==> src/rtl/fifo_pkg.sv <==
// Shared helpers for the dual-clock FIFO controllers: pointer width rule and
// Gray/binary conversion on a 32-bit carrier (callers cast to their own width).
package fifo_pkg;

   localparam int unsigned FUNC_W = 32;

   // Pointers carry one wrap bit above the address.
   function automatic int unsigned ptr_w(input int unsigned addr_w);
      return addr_w + 1;
   endfunction

   function automatic logic [FUNC_W-1:0] bin2gray(input logic [FUNC_W-1:0] v);
      return v ^ (v >> 1);
   endfunction

   // Zero-extended upper bits leave the prefix XOR unaffected.
   function automatic logic [FUNC_W-1:0] gray2bin(input logic [FUNC_W-1:0] v);
      logic [FUNC_W-1:0] b;
      b[FUNC_W-1] = v[FUNC_W-1];
      for (int i = int'(FUNC_W) - 2; i >= 0; i--) begin
         b[i] = b[i+1] ^ v[i];
      end
      return b;
   endfunction

endpackage

==> src/rtl/fifo_rd_ctrl_if.sv <==
// Read-domain bundle between the FIFO read controller and its environment.
interface fifo_rd_ctrl_if
   import fifo_pkg::*;
#(
   parameter int unsigned ADDR_WIDTH = 3
);
   localparam int unsigned PTR_W = ptr_w(ADDR_WIDTH);

   logic                  rinc;
   logic [PTR_W-1:0]      rq2_wptr;
   logic [ADDR_WIDTH-1:0] raddr;
   logic [PTR_W-1:0]      rptr_gray;
   logic                  rempty;
   logic                  ralmost_empty;
   logic [PTR_W-1:0]      rlevel;
   logic                  runderflow;

   // Consumer / synchroniser side.
   modport master (
      output rinc, rq2_wptr,
      input  raddr, rptr_gray, rempty, ralmost_empty, rlevel, runderflow
   );

   // Controller side.
   modport slave (
      input  rinc, rq2_wptr,
      output raddr, rptr_gray, rempty, ralmost_empty, rlevel, runderflow
   );

endinterface

==> src/rtl/fifo_gray2bin.sv <==
// Combinational Gray-to-binary converter (XOR prefix from the MSB down);
// shared by the read and write controllers.
module fifo_gray2bin #(
   parameter int unsigned W = 4
) (
   input  logic [W-1:0] gray_i,
   output logic [W-1:0] bin_o
);

   for (genvar i = 0; i < int'(W); i++) begin : g_bit
      assign bin_o[i] = ^gray_i[W-1:i];
   end

endmodule

==> src/rtl/fifo_rd_ctrl.sv <==
// Read-side controller of the dual-clock FIFO: binary read counter, registered
// Gray pointer for the write domain, and registered empty/level/underflow flags.
module fifo_rd_ctrl
   import fifo_pkg::*;
#(
   parameter int unsigned ADDR_WIDTH = 3,
   parameter int unsigned AE_LEVEL   = 1
) (
   input  logic          rclk,
   input  logic          rrst_n,
   fifo_rd_ctrl_if.slave rd
);

   localparam int unsigned PTR_W = ptr_w(ADDR_WIDTH);

   logic [PTR_W-1:0] rbin_q,  rbin_d;
   logic [PTR_W-1:0] rgray_q, rgray_d;
   logic [PTR_W-1:0] rlevel_q, rlevel_d;
   logic             rempty_q, rempty_d;
   logic             rae_q, rae_d;
   logic             runderflow_q, runderflow_d;
   logic             rd_en_c;
   logic [PTR_W-1:0] wbin_c;

   fifo_gray2bin #(.W(PTR_W)) u_wptr_g2b (
      .gray_i (rd.rq2_wptr),
      .bin_o  (wbin_c)
   );

   // Next-state: flags are computed from the post-read pointer so a read of
   // the last word raises empty at the same edge that advances the pointer.
   always_comb begin
      rd_en_c      = rd.rinc & ~rempty_q;
      rbin_d       = rbin_q + PTR_W'(rd_en_c);
      rgray_d      = PTR_W'(bin2gray(FUNC_W'(rbin_d)));
      rlevel_d     = wbin_c - rbin_d;
      rempty_d     = (rgray_d == rd.rq2_wptr);
      rae_d        = (rlevel_d <= PTR_W'(AE_LEVEL));
      runderflow_d = rd.rinc & rempty_q;
   end

   always_ff @(posedge rclk or negedge rrst_n) begin
      if (!rrst_n) begin
         rbin_q       <= '0;
         rgray_q      <= '0;
         rlevel_q     <= '0;
         rempty_q     <= 1'b1;
         rae_q        <= 1'b1;
         runderflow_q <= 1'b0;
      end else begin
         rbin_q       <= rbin_d;
         rgray_q      <= rgray_d;
         rlevel_q     <= rlevel_d;
         rempty_q     <= rempty_d;
         rae_q        <= rae_d;
         runderflow_q <= runderflow_d;
      end
   end

   // rptr_gray leaves the domain straight from its flop.
   assign rd.raddr         = rbin_q[ADDR_WIDTH-1:0];
   assign rd.rptr_gray     = rgray_q;
   assign rd.rlevel        = rlevel_q;
   assign rd.rempty        = rempty_q;
   assign rd.ralmost_empty = rae_q;
   assign rd.runderflow    = runderflow_q;

endmodule

==> src/flat_wrapper.sv <==
// flat-port wrapper written by rule: the top's interface ports become plain ports
module fifo_rd_ctrl_flat import fifo_pkg::*;
#(
   parameter int unsigned ADDR_WIDTH = 3,
   parameter int unsigned AE_LEVEL   = 1
)
  (rclk, rrst_n, rd_rinc, rd_rq2_wptr, rd_raddr, rd_rptr_gray, rd_rempty, rd_ralmost_empty, rd_rlevel, rd_runderflow);
  fifo_rd_ctrl_if #(.ADDR_WIDTH(ADDR_WIDTH)) rd_i ();
  input  logic rclk;
  input  logic rrst_n;
  input wire logic [$bits(rd_i.rinc)-1:0] rd_rinc;
  input wire logic [$bits(rd_i.rq2_wptr)-1:0] rd_rq2_wptr;
  output wire logic [$bits(rd_i.raddr)-1:0] rd_raddr;
  output wire logic [$bits(rd_i.rptr_gray)-1:0] rd_rptr_gray;
  output wire logic [$bits(rd_i.rempty)-1:0] rd_rempty;
  output wire logic [$bits(rd_i.ralmost_empty)-1:0] rd_ralmost_empty;
  output wire logic [$bits(rd_i.rlevel)-1:0] rd_rlevel;
  output wire logic [$bits(rd_i.runderflow)-1:0] rd_runderflow;
  assign rd_i.rinc = rd_rinc;
  assign rd_i.rq2_wptr = rd_rq2_wptr;
  assign rd_raddr = rd_i.raddr;
  assign rd_rptr_gray = rd_i.rptr_gray;
  assign rd_rempty = rd_i.rempty;
  assign rd_ralmost_empty = rd_i.ralmost_empty;
  assign rd_rlevel = rd_i.rlevel;
  assign rd_runderflow = rd_i.runderflow;
  fifo_rd_ctrl #(.ADDR_WIDTH(ADDR_WIDTH), .AE_LEVEL(AE_LEVEL)) u_core (.rclk(rclk), .rrst_n(rrst_n), .rd(rd_i));
endmodule
==> config.mk <==
export PLATFORM = ihp-sg13g2
export DESIGN_NAME = fifo_rd_ctrl_flat
export DESIGN_NICKNAME = d
export VERILOG_FILES = /design/src/rtl/fifo_pkg.sv /design/src/rtl/fifo_rd_ctrl_if.sv /design/src/rtl/fifo_gray2bin.sv /design/src/rtl/fifo_rd_ctrl.sv /design/src/flat_wrapper.sv
export SDC_FILE = /design/constraint.sdc
export NUM_CORES = 1
export LEC_CHECK = 0
export BUFFER_PORTS_ARGS = -buffer_cell sg13g2_buf_2
export CORE_AREA = 22 22 85 88
export DETAILED_ROUTE_END_ITERATION = 16
export DIE_AREA = 0 0 107 110
export MAX_ROUTING_LAYER = Metal4
export PLACE_DENSITY_LB_ADDON = 0.12
export SYNTH_ARGS = -nofsm -noshare
export SYNTH_HDL_FRONTEND = slang
export SYNTH_SLANG_ARGS = --single-unit
export TNS_END_PERCENT = 100
==> constraint.sdc <==
create_clock -name rclk -period 1.37 [get_ports rclk]
set_input_delay 0.274 -clock rclk [delete_from_list [all_inputs] [get_ports rclk]]
set_output_delay 0.274 -clock rclk [all_outputs]
set_load 0.05 [all_outputs]
After elaboration in Yosys (flattened, before gate mapping)
Index checks and enable logic that the tools add are counted.
{"block": "word_totals", "reg_bits": 15, "latch_bits": 0, "ram_bits": 0, "romBits": 0, "out_inout_bits": 14, "mem_count": 0}
{"block": "op_classes", "n_addsub": 2, "n_mul": 0, "div_mod_pow": 0, "n_lt_le_gt_ge": 1, "eq_ne": 1, "n_shift": 0, "muxes": 0, "n_bitwise": 4, "n_reduce_logical": 3}
{"op": "$add A4 B1 Y4", "n": 1}
{"op": "$eq A4 B4 Y1", "n": 1}
{"op": "$le A4 B1 Y1 const B", "n": 1}
{"op": "$reduce_xor A4 Y1", "n": 1}
{"op": "$sub A4 B4 Y4", "n": 1}
{"op": "$xor A4 B3 Y4", "n": 1}
{"op": "$reduce_xor A3 Y1", "n": 1}
{"op": "$and A1 B1 Y1", "n": 2}
{"op": "$reduce_xor A2 Y1", "n": 1}
{"op": "$not A1 Y1", "n": 1}

Depth between registers and ports, before layout
Gate-level depths: netlist of run 1.
{"block": "depth", "word_depth": 5, "mapped_depth": 8, "ltp_nobuf": 7}

Cells and area by module
Synthesis of run 1 repeated with hierarchy kept, for this count alone.
{"block": "hier_totals", "cells_unflattened": 92, "hier_area_um2": 1629.3}
{"module": "fifo_rd_ctrl", "instances": 1, "cells_per_inst": 87, "area_each_um2": 1564.0, "seq_area_each_um2": 685.8}
{"module": "fifo_gray2bin", "instances": 1, "cells_per_inst": 5, "area_each_um2": 65.3, "seq_area_each_um2": 0.0}

Least setup slack after synthesis of run 1
OpenSTA, ideal clock, no wires.
{"block": "synth_path", "path_type": "register to register", "startpoint": "reg u_core.rbin_q[1]", "endpoint": "reg u_core.rempty_q (netlist: u_core.rd.rempty)", "setup_time_ns": 0.129, "arrival_time_ns": 1.491, "slack_ns": -0.250, "path_stages_with_launch": 9, "path_buffers": 1, "synth_period_minus_slack_ns": 1.620, "path_cell_list": "dfrbpq_1 buf_16 nand4_1 xor2_1 inv_2 a21o_1 a221oi_1 xor2_1 nand3b_1"}
{"block": "synth_between", "elab_chain_cells": 3}
{"item": "from (decl)", "line": "fifo_rd_ctrl.sv:16", "source": "logic [PTR_W-1:0] rbin_q, rbin_d;"}
{"item": "from (signal assigned)", "line": "fifo_rd_ctrl.sv:51", "source": "rbin_q <= rbin_d;"}
{"item": "$add A4 B1 Y4", "line": "fifo_rd_ctrl.sv:34", "source": "rbin_d = rbin_q + PTR_W'(rd_en_c);"}
{"item": "net u_core.rbin_d[2]", "line": "fifo_rd_ctrl.sv:16"}
{"item": "$xor A4 B3 Y4", "line": "fifo_pkg.sv:13", "source": "return v ^ (v >> 1);"}
{"item": "$eq A4 B4 Y1", "line": "fifo_rd_ctrl.sv:37", "source": "rempty_d = (rgray_d == rd.rq2_wptr);"}
{"item": "to (signal assigned)", "line": "fifo_rd_ctrl.sv:54", "source": "rempty_q <= rempty_d;"}
{"item": "to (decl)", "line": "fifo_rd_ctrl.sv:19", "source": "logic rempty_q, rempty_d;"}
The timed path passes the listed nets, and every way through them passes these cells.

Worst setup path in the final report of run 1
{"block": "layout_path", "startpoint": "reg u_core.rempty_q (netlist: u_core.rd.rempty)", "endpoint": "reg u_core.rempty_q (netlist: u_core.rd.rempty)"}
{"block": "layout_between", "elab_chain_cells": 5}
{"item": "$not A1 Y1", "line": "fifo_rd_ctrl.sv:33", "source": "rd_en_c = rd.rinc & ~rempty_q;"}
{"item": "$and A1 B1 Y1", "line": "fifo_rd_ctrl.sv:33"}
{"item": "$add A4 B1 Y4", "line": "fifo_rd_ctrl.sv:34"}
{"item": "net u_core.rbin_d[2]", "line": "fifo_rd_ctrl.sv:16"}
{"item": "$xor A4 B3 Y4", "line": "fifo_pkg.sv:13"}
{"item": "$eq A4 B4 Y1", "line": "fifo_rd_ctrl.sv:37"}
The timed path passes the listed nets, and every way through them passes these cells.

==> results of run 1 <==
## worst reg2reg max path: stages (launching register included)
cell	delay, ps
sg13g2_dfrbpq_2	230
sg13g2_nand4_1	150
sg13g2_xor2_1	150
sg13g2_inv_2	50
sg13g2_a21o_1	110
sg13g2_a221oi_1	160
sg13g2_xor2_1	210
sg13g2_nand3b_1	100
## stage by stage
step	utilization, %	instance area [µm²]	cells
after global routing	44.23	1787	125
after floorplan	-	1473	82
after global placement	42.93	1735	119
after CTS	43.78	1769	123
after detailed placement	42.93	1735	119
final	44.23	1787	125
## final cells by class
type | instances | area (µm²) | area share [%]
inverters | 7 | 39.92 | 2.234
flip-flops and latches | 14 | 691.3 | 38.68
multi-input cells | 59 | 684.0 | 38.27
clock buffers | 4 | 34.47 | 1.929
repair buffers | 41 | 337.5 | 18.88
## cells by family after synthesis
logic type / count (synthesis)
AO/OA/AOI/OAI: 13
XOR/XNOR: 16
buffers and inverters: 9
flip-flops: 14
multiplexers: 4
AND/OR/NAND/NOR: 26
## worst max path at each step
stage	start	end	slack (ps)	cells past startpoint
6_report	u_core.rd.rempty	u_core.rd.rempty	110	7
3_5_place_dp	rd_rinc	u_core.rd.rempty	-50	8
4_1_cts	u_core.rd.rempty	u_core.rd.rempty	30	7
2_1_floorplan	u_core.rbin_q[1]	u_core.rd.rempty	-100	8
3_3_place_gp	rd_rinc	u_core.rd.rempty	-60	8
5_1_grt	u_core.rd.rempty	u_core.rd.rempty	-50	7
## sequential cells by signal, summed over array words and instances (netlist names)
register / count
u_core.rbin_q: 4
u_core.rd.ralmost_empty: 1
u_core.rd.rempty: 1
u_core.rd.rlevel: 4
u_core.rd.rptr_gray: 3
u_core.rd.runderflow: 1
## routing by layer
| metal | global-route usage (%) | routed length (µm) |
|---|---|---|
| Metal2 | 8.824 | 1529 |
| Metal3 | 5.350 | 1215 |
| Metal4 | 0 | 3 |
| Metal5 | - | 0 |
## layout by cell type (no fill, tap or decap), drive strengths merged, types with 4 or more instances in the layout
cell | netlist | final
nor2 | 8 | 8
and2 | 4 | 4
xnor2 | 12 | 12
mux2 | 4 | 4
buf | 2 | 45
dfrbpq | 14 | 14
xor2 | 4 | 4
inv | 7 | 7
## synthesized netlist by cell type
library cell     count
sg13g2_a21o_1        3
sg13g2_a21oi_1       3
sg13g2_a221oi_1      3
sg13g2_a22oi_1       1
sg13g2_and2_1        4
sg13g2_buf_16        1
sg13g2_buf_4         1
sg13g2_dfrbpq_1     14
sg13g2_inv_1         6
sg13g2_inv_2         1
sg13g2_mux2_1        3
sg13g2_mux2_2        1
sg13g2_nand2_1       2
sg13g2_nand3_1       3
sg13g2_nand3b_1      2
sg13g2_nand4_1       3
sg13g2_nor2_1        8
sg13g2_nor2b_1       3
sg13g2_nor3_1        1
sg13g2_o21ai_1       3
sg13g2_xnor2_1      12
sg13g2_xor2_1        4
## power groups by stage
| stage | logic (W) | registers, W | clock network (W) |
|---|---|---|---|
| 2_1_floorplan | 0.000609 | 0.00118 | 0 |
| 3_3_place_gp | 0.00118 | 0.000893 | 0 |
| 3_5_place_dp | 0.00118 | 0.000894 | 0 |
| 4_1_cts | 0.00119 | 0.000881 | 0.000138 |
| 5_1_grt | 0.00130 | 0.000893 | 0.000147 |
| 6_report | 0.00118 | 0.000883 | 0.000133 |
## timing repair
action,4_1_cts,5_1_grt
setup buffers,0,2
resized for setup,0,2
endpoints found under the setup margin,0,3
hold buffers,0,0
==> reports/metrics.json, run 1 <==
{
  "netlist-cell-type-count": {"value": 22},
  "io_pins": {"value": 21},
  "rsz_0062_raised_after_global_routing": {"value": "true"},
  "synth_simple_gate_area_share": {"value": 15.68, "unit": "%"},
  "switching_power": {"value": 0.0008522, "unit": "W"},
  "hold-path-cell-count": {"value": 2},
  "cp_num_buf_inv": {"value": 1},
  "worst-endpoint-required": {"value": 1430, "unit": "ps"},
  "holdCritStartpoint": {"value": "rd_rinc"},
  "clk-insertion-delay-late": {"value": 170, "unit": "ps"},
  "grt_max_degree": {"value": 9},
  "crit_path_max_incr_delay": {"value": 230, "unit": "ps"},
  "final_layout_size_suffix_gt1_share": {"value": 24.00, "unit": "%"},
  "synth_largest_area_cell": {"value": "sg13g2_dfrbpq_1"},
  "power.ir.vdd_worst": {"value": 4.362, "unit": "mV"},
  "dp_slack": {"value": -54.60, "unit": "ps"},
  "critical_path.most_common_cell": {"value": "sg13g2_xor2_1"},
  "grt_usage": {"value": 4.778, "unit": "%"},
  "dieArea": {"value": 11770, "unit": "µm²"},
  "synth_compound_area_share": {"value": 9.998, "unit": "%"},
  "core": {"value": 4041, "unit": "µm²"},
  "cts_buffers": {"value": 3},
  "setup-tns-final": {"value": 0, "unit": "ps"},
  "clock_sink_count": {"value": 14},
  "place.gp.congestion": {"value": 0.5882},
  "clk_root_buffer_cell": {"value": "sg13g2_buf_2"},
  "crit_family": {"value": "XOR/XNOR gates"},
  "warnings_from_yosys": {"value": 1},
  "detail_route.iter0.violations": {"value": 15},
  "wirelength": {"value": 2749, "unit": "µm"},
  "mappedNetlistNets": {"value": 89},
  "synth_top_area_share": {"value": 46.67, "unit": "%"},
  "avgSynthCellArea": {"value": 17.92, "unit": "µm²"},
  "initial_core_util": {"value": 36.37, "unit": "%"},
  "finalHoldViolCount": {"value": 0},
  "power.clock.fraction": {"value": 6.1, "unit": "%"},
  "num_antenna_cells": {"value": 0},
  "post-route-period-util": {"value": 92.20, "unit": "%"},
  "power_report.internal_total": {"value": 0.001345, "unit": "W"},
  "power.sequential.fraction": {"value": 40.2, "unit": "%"},
  "first_global_vias": {"value": 732},
  "min-delay-path-class": {"value": "in -> reg"},
  "synth_comb_area_leader": {"value": "XOR/XNOR gates"},
  "hold_path_end": {"value": "u_core.rd.runderflow"},
  "path_max_fanout": {"value": 5},
  "filler_cell_count": {"value": 262},
  "clk_path_buf_depth": {"value": 2},
  "final_setup_fails": {"value": 0},
  "post_detailed_route_via_to_cell_ratio": {"value": 5.344},
  "drt_drc_violations_left": {"value": 0},
  "rr_worst_depth": {"value": 7},
  "setup.worst_path.end_class": {"value": "flip-flop"},
  "timing.slew.headroom": {"value": 91.12, "unit": "%"},
  "tapcell.inserted": {"value": 0},
  "tritoncts": {"value": "done"},
  "first_pass_grt_wire_length": {"value": 4442, "unit": "µm"},
  "detail_route.first_pass.iterations": {"value": 4},
  "power_per_cell_area": {"value": 1230, "unit": "nW/µm²"},
  "area_growth_syn_to_layout": {"value": 21.60, "unit": "%"},
  "share_of_cell_area_taken_by_muxes_after_synthesis": {"value": 5.062, "unit": "%"},
  "grt.overflow.total": {"value": 0},
  "crit_type": {"value": "reg -> reg"},
  "fmax": {"value": 791.6, "unit": "MHz"},
  "xor_and_xnor_area_share_after_synthesis": {"value": 15.80, "unit": "%"},
  "place_hpwl": {"value": 2228, "unit": "µm"},
  "rrSetupSlack": {"value": 110, "unit": "ps"},
  "critPathLaunchType": {"value": "flip-flop"},
  "timing.rr.end": {"value": "u_core.rd.rempty"},
  "antenna_left": {"value": 0},
  "regToRegStartpoint": {"value": "u_core.rd.rempty"},
  "worst_pin_slew": {"value": 222.6, "unit": "ps"},
  "dieHeight": {"value": 110, "unit": "µm"},
  "slew_violations": {"value": 0},
  "share_comb_of_total_power": {"value": 53.8, "unit": "%"},
  "nNetsFinal": {"value": 133},
  "status": {"value": "complete, no violations"},
  "port-buffer-count": {"value": 20},
  "drv_fanout": {"value": 0},
  "vias": {"value": 668},
  "clock_skew": {"value": 0.2832, "unit": "ps"},
  "cts-htree-levels": {"value": 1},
  "cp_cell_sequence": {"value": "nand4_1 > xor2_1 > inv_2 > a21o_1 > a221oi_1 > xor2_1 > nand3b_1"},
  "floorplan.die.width": {"value": 107, "unit": "µm"},
  "cap_violations": {"value": 0},
  "synth-seq-cells": {"value": 14},
  "report.power.total": {"value": 0.002197, "unit": "W"},
  "crit_arrival": {"value": 1330, "unit": "ps"},
  "register_area_share_after_synthesis": {"value": 46.67, "unit": "%"},
  "switching_share": {"value": 38.78, "unit": "%"},
  "cellLeakagePower": {"value": 148.0, "unit": "nW"},
  "antenna_found_initial": {"value": 0},
  "final_critical_path_setup_slack": {"value": 106.8, "unit": "ps"},
  "wl_per_cell": {"value": 21.99, "unit": "µm"},
  "syn-instance-count": {"value": 82},
  "path_clk_slew": {"value": 80, "unit": "ps"},
  "cp_slowest_cell": {"value": "sg13g2_dfrbpq_2"},
  "hold_ws": {"value": 265.4, "unit": "ps"},
  "synth_area_leaders": {"value": "sg13g2_dfrbpq_1 47%, sg13g2_xnor2_1 12%, sg13g2_nor2_1 4.0%, sg13g2_xor2_1 4.0%, sg13g2_mux2_1 3.7%"},
  "final_period_minus_worst_setup_slack": {"value": 1263, "unit": "ps"},
  "mappedNetlistArea": {"value": 1470, "unit": "µm²"},
  "fp-row-count": {"value": 17}
}
Note: power is estimated with default switching activity, not from simulation.
==> run 2: changes to the inputs <==
Settings changed: ABC_AREA set to 1.
==> reports/metrics.json, run 2 <==
{
  "dpl.cell_count": {"value": 100, "change": "-16%"},
  "placement.cell_area": {"value": 1424, "unit": "µm²", "change": "-18%"},
  "syn-instance-count": {"value": 73, "change": "-11%"},
  "initial_core_util": {"value": 29.50, "unit": "%", "change": "-6.9 points"},
  "min-delay-path-class": {"value": "reg -> reg"},
  "clk_root_buffer_cell": {"value": "sg13g2_buf_2"},
  "power_per_cell_area": {"value": 1208, "unit": "nW/µm²", "change": "-1.7%"},
  "synth_largest_area_cell": {"value": "sg13g2_dfrbpq_1"},
  "crit_arrival": {"value": 1270, "unit": "ps", "change": "-60 ps"},
  "wirelength": {"value": 2088, "unit": "µm", "change": "-24%"},
  "area_growth_syn_to_layout": {"value": 27.25, "unit": "%"},
  "netlist-cell-type-count": {"value": 12, "change": "-45%"},
  "synth_top_area_share": {"value": 57.53, "unit": "%", "change": "+11 points"},
  "grt_usage": {"value": 3.696, "unit": "%", "change": "-1.1 points"},
  "cap_violations": {"value": 0, "change": "unchanged"},
  "worst_pin_slew": {"value": 210.6, "unit": "ps", "change": "-12.04 ps"},
  "slew_violations": {"value": 0, "change": "unchanged"},
  "place_hpwl": {"value": 1685, "unit": "µm", "change": "-24%"},
  "synth_most_common_cell": {"value": "sg13g2_nand2_1"},
  "vias": {"value": 519, "change": "-22%"},
  "avgSynthCellArea": {"value": 16.33, "unit": "µm²", "change": "-8.9%"},
  "yosys-top-cells-count": {"value": "17 x sg13g2_nand2_1, 14 x sg13g2_dfrbpq_1, 14 x sg13g2_inv_1, 8 x sg13g2_nand3_1, 7 x sg13g2_xnor2_1"},
  "power.ir.vdd_worst": {"value": 2.739, "unit": "mV", "change": "-37%"},
  "cellLeakagePower": {"value": 162.7, "unit": "nW", "change": "+9.9%"},
  "post_detailed_route_via_to_cell_ratio": {"value": 4.761, "change": "-11%"},
  "clock_skew": {"value": 6.262, "unit": "ps", "change": "+5.979 ps"},
  "place.gp.congestion": {"value": 0.5927, "change": "+0.77%"},
  "synth-main-ff-cell": {"value": "sg13g2_dfrbpq_1"},
  "mappedNetlistNets": {"value": 80, "change": "-10%"},
  "first_pass_grt_wire_length": {"value": 3276, "unit": "µm", "change": "-26%"},
  "finalHoldViolCount": {"value": 0, "change": "unchanged"},
  "worst-endpoint-required": {"value": 1430, "unit": "ps", "change": "about the same"},
  "mappedNetlistArea": {"value": 1192, "unit": "µm²", "change": "-19%"},
  "cts_hold_buf": {"value": 0, "change": "unchanged"},
  "dieHeight": {"value": 110, "unit": "µm", "change": "unchanged"},
  "tapcell.inserted": {"value": 0, "change": "unchanged"},
  "antenna_found_initial": {"value": 0, "change": "unchanged"},
  "num_antenna_cells": {"value": 0, "change": "unchanged"},
  "timing.slew.headroom": {"value": 91.60, "unit": "%", "change": "+0.48 points"},
  "core": {"value": 4041, "unit": "µm²", "change": "unchanged"},
  "dieArea": {"value": 11770, "unit": "µm²", "change": "unchanged"},
  "wl_per_cell": {"value": 19.16, "unit": "µm", "change": "-13%"},
  "clk-insertion-delay-late": {"value": 180, "unit": "ps", "change": "about the same"},
  "dp_slack": {"value": 3.022, "unit": "ps", "change": "+57.62 ps"},
  "post-route-period-util": {"value": 88.45, "unit": "%", "change": "-3.8 points"},
  "most_common_cell_after_layout_fill_and_taps_aside": {"value": "sg13g2_buf_2"},
  "floorplan.die.width": {"value": 107, "unit": "µm", "change": "unchanged"},
  "drv_fanout": {"value": 0, "change": "unchanged"},
  "antenna_left": {"value": 0, "change": "unchanged"},
  "final_setup_fails": {"value": 0, "change": "unchanged"},
  "crit_type": {"value": "reg -> reg"},
  "synth_area_leaders": {"value": "sg13g2_dfrbpq_1 58%, sg13g2_nand2_1 10%, sg13g2_xnor2_1 8.5%, sg13g2_inv_1 6.4%, sg13g2_nand3_1 6.1%"},
  "path_max_fanout": {"value": 3, "change": "-2"},
  "groute.layer.metal3.usage": {"value": 4.236, "unit": "%", "change": "-1.1 points"},
  "clock_sink_count": {"value": 14, "change": "unchanged"},
  "detail_route.first_pass.iterations": {"value": 2, "change": "-2"},
  "status": {"value": "complete, no violations"},
  "register_area_share_after_synthesis": {"value": 57.53, "unit": "%", "change": "+11 points"},
  "first_global_vias": {"value": 530, "change": "-28%"},
  "hold_ws": {"value": 308.9, "unit": "ps", "change": "+43.49 ps"},
  "postLayoutCellArea": {"value": 1517, "unit": "µm²", "change": "-15%"},
  "io_pins": {"value": 21, "change": "unchanged"},
  "cts-htree-levels": {"value": 1, "change": "unchanged"},
  "warnings_from_yosys": {"value": 1, "change": "unchanged"},
  "final_critical_path_setup_slack": {"value": 158.3, "unit": "ps", "change": "+51.49 ps"},
  "fp-row-count": {"value": 17, "change": "unchanged"},
  "final_period_minus_worst_setup_slack": {"value": 1212, "unit": "ps", "change": "-51.49 ps"},
  "grtUsagemetal2": {"value": 6.699, "unit": "%", "change": "-2.1 points"},
  "finish.cell_count_without_fillers": {"value": 109, "change": "-13%"},
  "port-buffer-count": {"value": 20, "change": "unchanged"},
  "mostFrequentLayoutCells": {"value": "23 x sg13g2_buf_2, 14 x sg13g2_inv_1, 13 x sg13g2_nand2_1, 13 x sg13g2_buf_1, 12 x sg13g2_dfrbpq_1"},
  "grt_max_degree": {"value": 9, "change": "unchanged"},
  "setup.worst_path.end_class": {"value": "flip-flop"},
  "detail_route.iter0.violations": {"value": 12, "change": "-3"},
  "critPathLaunchType": {"value": "flip-flop"},
  "fmax": {"value": 825.3, "unit": "MHz", "change": "+4.2%"},
  "path_clk_slew": {"value": 80, "unit": "ps", "change": "about the same"},
  "clk_path_buf_depth": {"value": 2, "change": "unchanged"},
  "final_layout_size_suffix_gt1_share": {"value": 29.36, "unit": "%", "change": "+5.4 points"},
  "globalRoutemetal4Util": {"value": 0, "unit": "%", "change": "unchanged"},
  "busiest_layer": {"value": "Metal2"},
  "cts_buffers": {"value": 3, "change": "unchanged"},
  "synth-seq-cells": {"value": 14, "change": "unchanged"},
  "drt_drc_violations_left": {"value": 0, "change": "unchanged"},
  "grt.overflow.total": {"value": 0, "change": "unchanged"},
  "nNetsFinal": {"value": 118, "change": "-11%"},
  "tritoncts": {"value": "done"}
}
==> run 2: cell types whose count changed in the layout (fill, tap and decap cells not counted), moves of 4 or more <==
cell            change
sg13g2_nor2_1       -6
sg13g2_nand2_1     +11
sg13g2_nand2_2      +5
sg13g2_buf_1        -7
sg13g2_xnor2_1      -5
sg13g2_inv_1        +8
sg13g2_nand3_1      +5
sg13g2_and2_1       -4
==> run 2: power by group <==
group	switching (W)	internal (W)	total, W
clock	0.0000782	0.0000441	0.000122
combinational	0.000573	0.000304	0.000877
sequential	0.0000400	0.000793	0.000833
==> run 2: final cells by class <==
class / instances / area [µm²]
multi-input combinational: 45 / 448.2
timing repair buffer: 33 / 275.8
inverter: 14 / 76.20
fill: 272 / 2524
clock buffer: 3 / 27.22
sequential: 14 / 689.5
==> run 2: kinds of logic after synthesis <==
| group | after synthesis | synth area share [%] |
|---|---|---|
| AND/OR/NAND/NOR | 32 | 21.61 |
| flip-flops | 14 | 57.53 |
| buffers and inverters | 14 | 6.393 |
| XOR/XNOR | 10 | 12.18 |
| AO/OA/AOI/OAI | 3 | 2.283 |
==> run 2: worst max-delay path: stages, from the launching register on <==
cell,delay [ps]
sg13g2_dfrbpq_2,220
sg13g2_nand3_1,150
sg13g2_xnor2_1,190
sg13g2_xnor2_1,130
sg13g2_buf_1,70
sg13g2_buf_1,70
sg13g2_xor2_1,120
sg13g2_nor2_2,80
sg13g2_nand3_1,80
==> run 2: timing repair <==
action | in CTS | in global routing
hold endpoints to repair | 0 | 0
setup buffers | 0 | 6
endpoints found under the setup margin | 0 | 3
resized for setup | 0 | 7
==> run 2: per-stage QoR <==
stage	utilization [%]	TNS (ps)	power (W)
floorplan	-	0	0.001438
global placement	35.25	0	0.001681
detailed placement	35.25	0	0.001682
CTS	35.92	0	0.001801
global route	37.54	-20.11	0.001957
finish	37.54	0	0.001833
==> run 2: path summary, 6_finish.rpt <==
kind | end | cells after the start | slack (ps) | startpoint
setup reg to reg | u_core.rd.rempty | 8 | 160 | u_core.rbin_q[0]
hold reg to reg | u_core.rd.rptr_gray[2] | 1 | 310 | u_core.rbin_q[3]
setup / recovery | u_core.rd.rempty | 8 | 160 | u_core.rbin_q[0]
max in group asynchronous | u_core.rd.runderflow | 2 | 750 | rrst_n
hold / removal | u_core.rd.rptr_gray[2] | 1 | 310 | u_core.rbin_q[3]
min in group asynchronous | u_core.rbin_q[0] | 1 | 340 | rrst_n
==> run 2: routing by layer <==
| metal | part of all wire (%) | wire (µm) |
|---|---|---|
| Metal5 | 0 | 0 |
| Metal4 | 0 | 0 |
| Metal3 | 46 | 951 |
| Metal2 | 54 | 1136 |
==> run 3: changes to the inputs <==
Settings changed: PLACE_DENSITY set to 0.58, PLACE_DENSITY_LB_ADDON 0.12 to not set.
==> reports/metrics.json, run 3 (synthesis results as in run 2) <==
{
  "worst_pin_slew": {"value": 195.0, "unit": "ps", "change": "-15.64 ps"},
  "worst-endpoint-required": {"value": 1430, "unit": "ps", "change": "about the same"},
  "clk_path_buf_depth": {"value": 2, "change": "unchanged"},
  "grt_usage": {"value": 3.410, "unit": "%", "change": "-0.29 points"},
  "fmax": {"value": 784.2, "unit": "MHz", "change": "-5.0%"},
  "dieArea": {"value": 11770, "unit": "µm²", "change": "unchanged"},
  "final_layout_size_suffix_gt1_share": {"value": 25.00, "unit": "%", "change": "-4.4 points"},
  "finalHoldViolCount": {"value": 0, "change": "unchanged"},
  "drt_drc_violations_left": {"value": 0, "change": "unchanged"},
  "grt.overflow.total": {"value": 0, "change": "unchanged"},
  "critical_path.most_common_cell": {"value": "sg13g2_nand2_1"},
  "nNetsFinal": {"value": 113, "change": "-4.2%"},
  "most_common_cell_after_layout_fill_and_taps_aside": {"value": "sg13g2_buf_2"},
  "crit_family": {"value": "simple AND/OR/NAND/NOR gates"},
  "power_per_cell_area": {"value": 1218, "unit": "nW/µm²", "change": "+0.80%"},
  "slew_violations": {"value": 0, "change": "unchanged"},
  "cap_violations": {"value": 0, "change": "unchanged"},
  "mostFrequentLayoutCells": {"value": "23 x sg13g2_buf_2, 17 x sg13g2_nand2_1, 14 x sg13g2_inv_1, 14 x sg13g2_dfrbpq_1"},
  "clk_root_buffer_cell": {"value": "sg13g2_buf_2"},
  "cp_cell_sequence": {"value": "nand3_1 > xnor2_1 > xnor2_1 > nand2_1 > nand2_2 > nand2_1 > nand2_1 > nand2_1 > nand2_1 > nand3_1"},
  "cp_num_buf_inv": {"value": 0, "change": "-2"},
  "detail_route.iter0.violations": {"value": 22, "change": "+10"},
  "final_period_minus_worst_setup_slack": {"value": 1275, "unit": "ps", "change": "+63.49 ps"},
  "status": {"value": "complete, no violations"},
  "port-buffer-count": {"value": 20, "change": "unchanged"},
  "io_pins": {"value": 21, "change": "unchanged"},
  "place_hpwl": {"value": 1635, "unit": "µm", "change": "-3.0%"},
  "antenna_left": {"value": 0, "change": "unchanged"},
  "tapcell.inserted": {"value": 0, "change": "unchanged"},
  "clock_sink_count": {"value": 14, "change": "unchanged"},
  "timing.slew.headroom": {"value": 92.22, "unit": "%", "change": "+0.62 points"},
  "initial_core_util": {"value": 29.50, "unit": "%", "change": "unchanged"},
  "setup.worst_path.end_class": {"value": "flip-flop"},
  "first_global_vias": {"value": 523, "change": "-1.3%"},
  "drv_fanout": {"value": 0, "change": "unchanged"},
  "num_antenna_cells": {"value": 0, "change": "unchanged"},
  "tritoncts": {"value": "done"},
  "crit_arrival": {"value": 1330, "unit": "ps", "change": "+60 ps"},
  "wirelength": {"value": 1972, "unit": "µm", "change": "-5.6%"},
  "clock_skew": {"value": 2.701, "unit": "ps", "change": "-3.561 ps"},
  "path_clk_slew": {"value": 70, "unit": "ps", "change": "about the same"},
  "hold_ws": {"value": 291.0, "unit": "ps", "change": "-17.90 ps"},
  "post-route-period-util": {"value": 93.08, "unit": "%", "change": "+4.6 points"},
  "cts-htree-levels": {"value": 1, "change": "unchanged"},
  "floorplan.die.width": {"value": 107, "unit": "µm", "change": "unchanged"},
  "path_max_fanout": {"value": 4, "change": "+1"},
  "core": {"value": 4041, "unit": "µm²", "change": "unchanged"},
  "area_growth_syn_to_layout": {"value": 22.68, "unit": "%"},
  "antenna_found_initial": {"value": 0, "change": "unchanged"},
  "final_setup_fails": {"value": 0, "change": "unchanged"},
  "crit_type": {"value": "reg -> reg"},
  "min-delay-path-class": {"value": "reg -> reg"},
  "crit_path_max_incr_delay": {"value": 220, "unit": "ps", "change": "about the same"},
  "power.ir.vdd_worst": {"value": 2.473, "unit": "mV", "change": "-9.7%"},
  "place.gp.congestion": {"value": 0.5975, "change": "+0.81%"},
  "post_detailed_route_via_to_cell_ratio": {"value": 4.913, "change": "+3.2%"},
  "critPathLaunchType": {"value": "flip-flop"},
  "vias": {"value": 511, "change": "-1.5%"},
  "fp-row-count": {"value": 17, "change": "unchanged"},
  "clk-insertion-delay-late": {"value": 170, "unit": "ps", "change": "about the same"},
  "filler_cell_count": {"value": 283, "change": "+4.0%"},
  "cellLeakagePower": {"value": 163.7, "unit": "nW", "change": "+0.58%"},
  "detail_route.first_pass.iterations": {"value": 4, "change": "+2"},
  "report.power.total": {"value": 0.001781, "unit": "W", "change": "-2.8%"},
  "cts_buffers": {"value": 3, "change": "unchanged"},
  "dieHeight": {"value": 110, "unit": "µm", "change": "unchanged"},
  "grt_max_degree": {"value": 9, "change": "unchanged"},
  "wl_per_cell": {"value": 18.96, "unit": "µm", "change": "-1.0%"},
  "first_pass_grt_wire_length": {"value": 3088, "unit": "µm", "change": "-5.7%"},
  "cp_slowest_cell": {"value": "sg13g2_dfrbpq_1"}
}
==> run 3: changes by cell type in the layout (fill, tap and decap cells not counted), sizes merged <==
cell  change
buf       -5
==> run 3: per-layer routing <==
layer	vias to the layer above	global-route usage, %	routed length, µm
Metal5	-	-	0
Metal2	214	5.801	974
Metal3	4	4.204	980
Metal4	0	0	17
Metal1	293	-	-
==> run 3: timing repair <==
item,4_1_cts,5_1_grt
endpoints found under the setup margin,0,1
gates resized for setup,0,1
hold endpoints to repair,0,0
setup buffers,0,1
hold buffers,0,0
==> run 3: worst paths after layout <==
kind	slack (ps)	start	cells after the start	to
worst max-delay path	90	u_core.rd.rempty	10	u_core.rd.rempty
worst min-delay path	290	u_core.rd.rempty	1	u_core.rd.runderflow
worst max register to register	90	u_core.rd.rempty	10	u_core.rd.rempty
worst min register to register	290	u_core.rd.rempty	1	u_core.rd.runderflow
max in group asynchronous	770	rrst_n	2	u_core.rd.runderflow
min in group asynchronous	340	rrst_n	1	u_core.rbin_q[0]
==> run 3: report_power, final <==
group / internal [W] / total, W / switching, W
registers: 0.000791 / 0.000831 / 0.0000401
clock network: 0.0000440 / 0.000118 / 0.0000735
logic: 0.000278 / 0.000833 / 0.000555
total: 0.00111 / 0.00178 / 0.000669
==> run 3: stage by stage <==
step / utilization [%] / TNS [ps] / area [µm²] / worst slack, ps / cells
global route: 36.19 / -23.64 / 1462 / -23.39 / 104
finish: 36.19 / 0 / 1462 / 94.80 / 104
detailed placement: 35.25 / 0 / 1424 / 3.976 / 100
floorplan: - / 0 / 1192 / 1.632 / 73
CTS: 35.92 / 0 / 1452 / 112.8 / 103
global placement: 35.25 / 0 / 1424 / 32.09 / 100
==> run 3: layout make-up <==
class / count / area [µm²] / area share [%]
clock buffer: 3 / 27.22 / 1.861
inverter: 14 / 76.20 / 5.211
sequential: 14 / 685.8 / 46.90
multi-input combinational: 45 / 433.6 / 29.65
timing repair buffer: 28 / 239.5 / 16.38
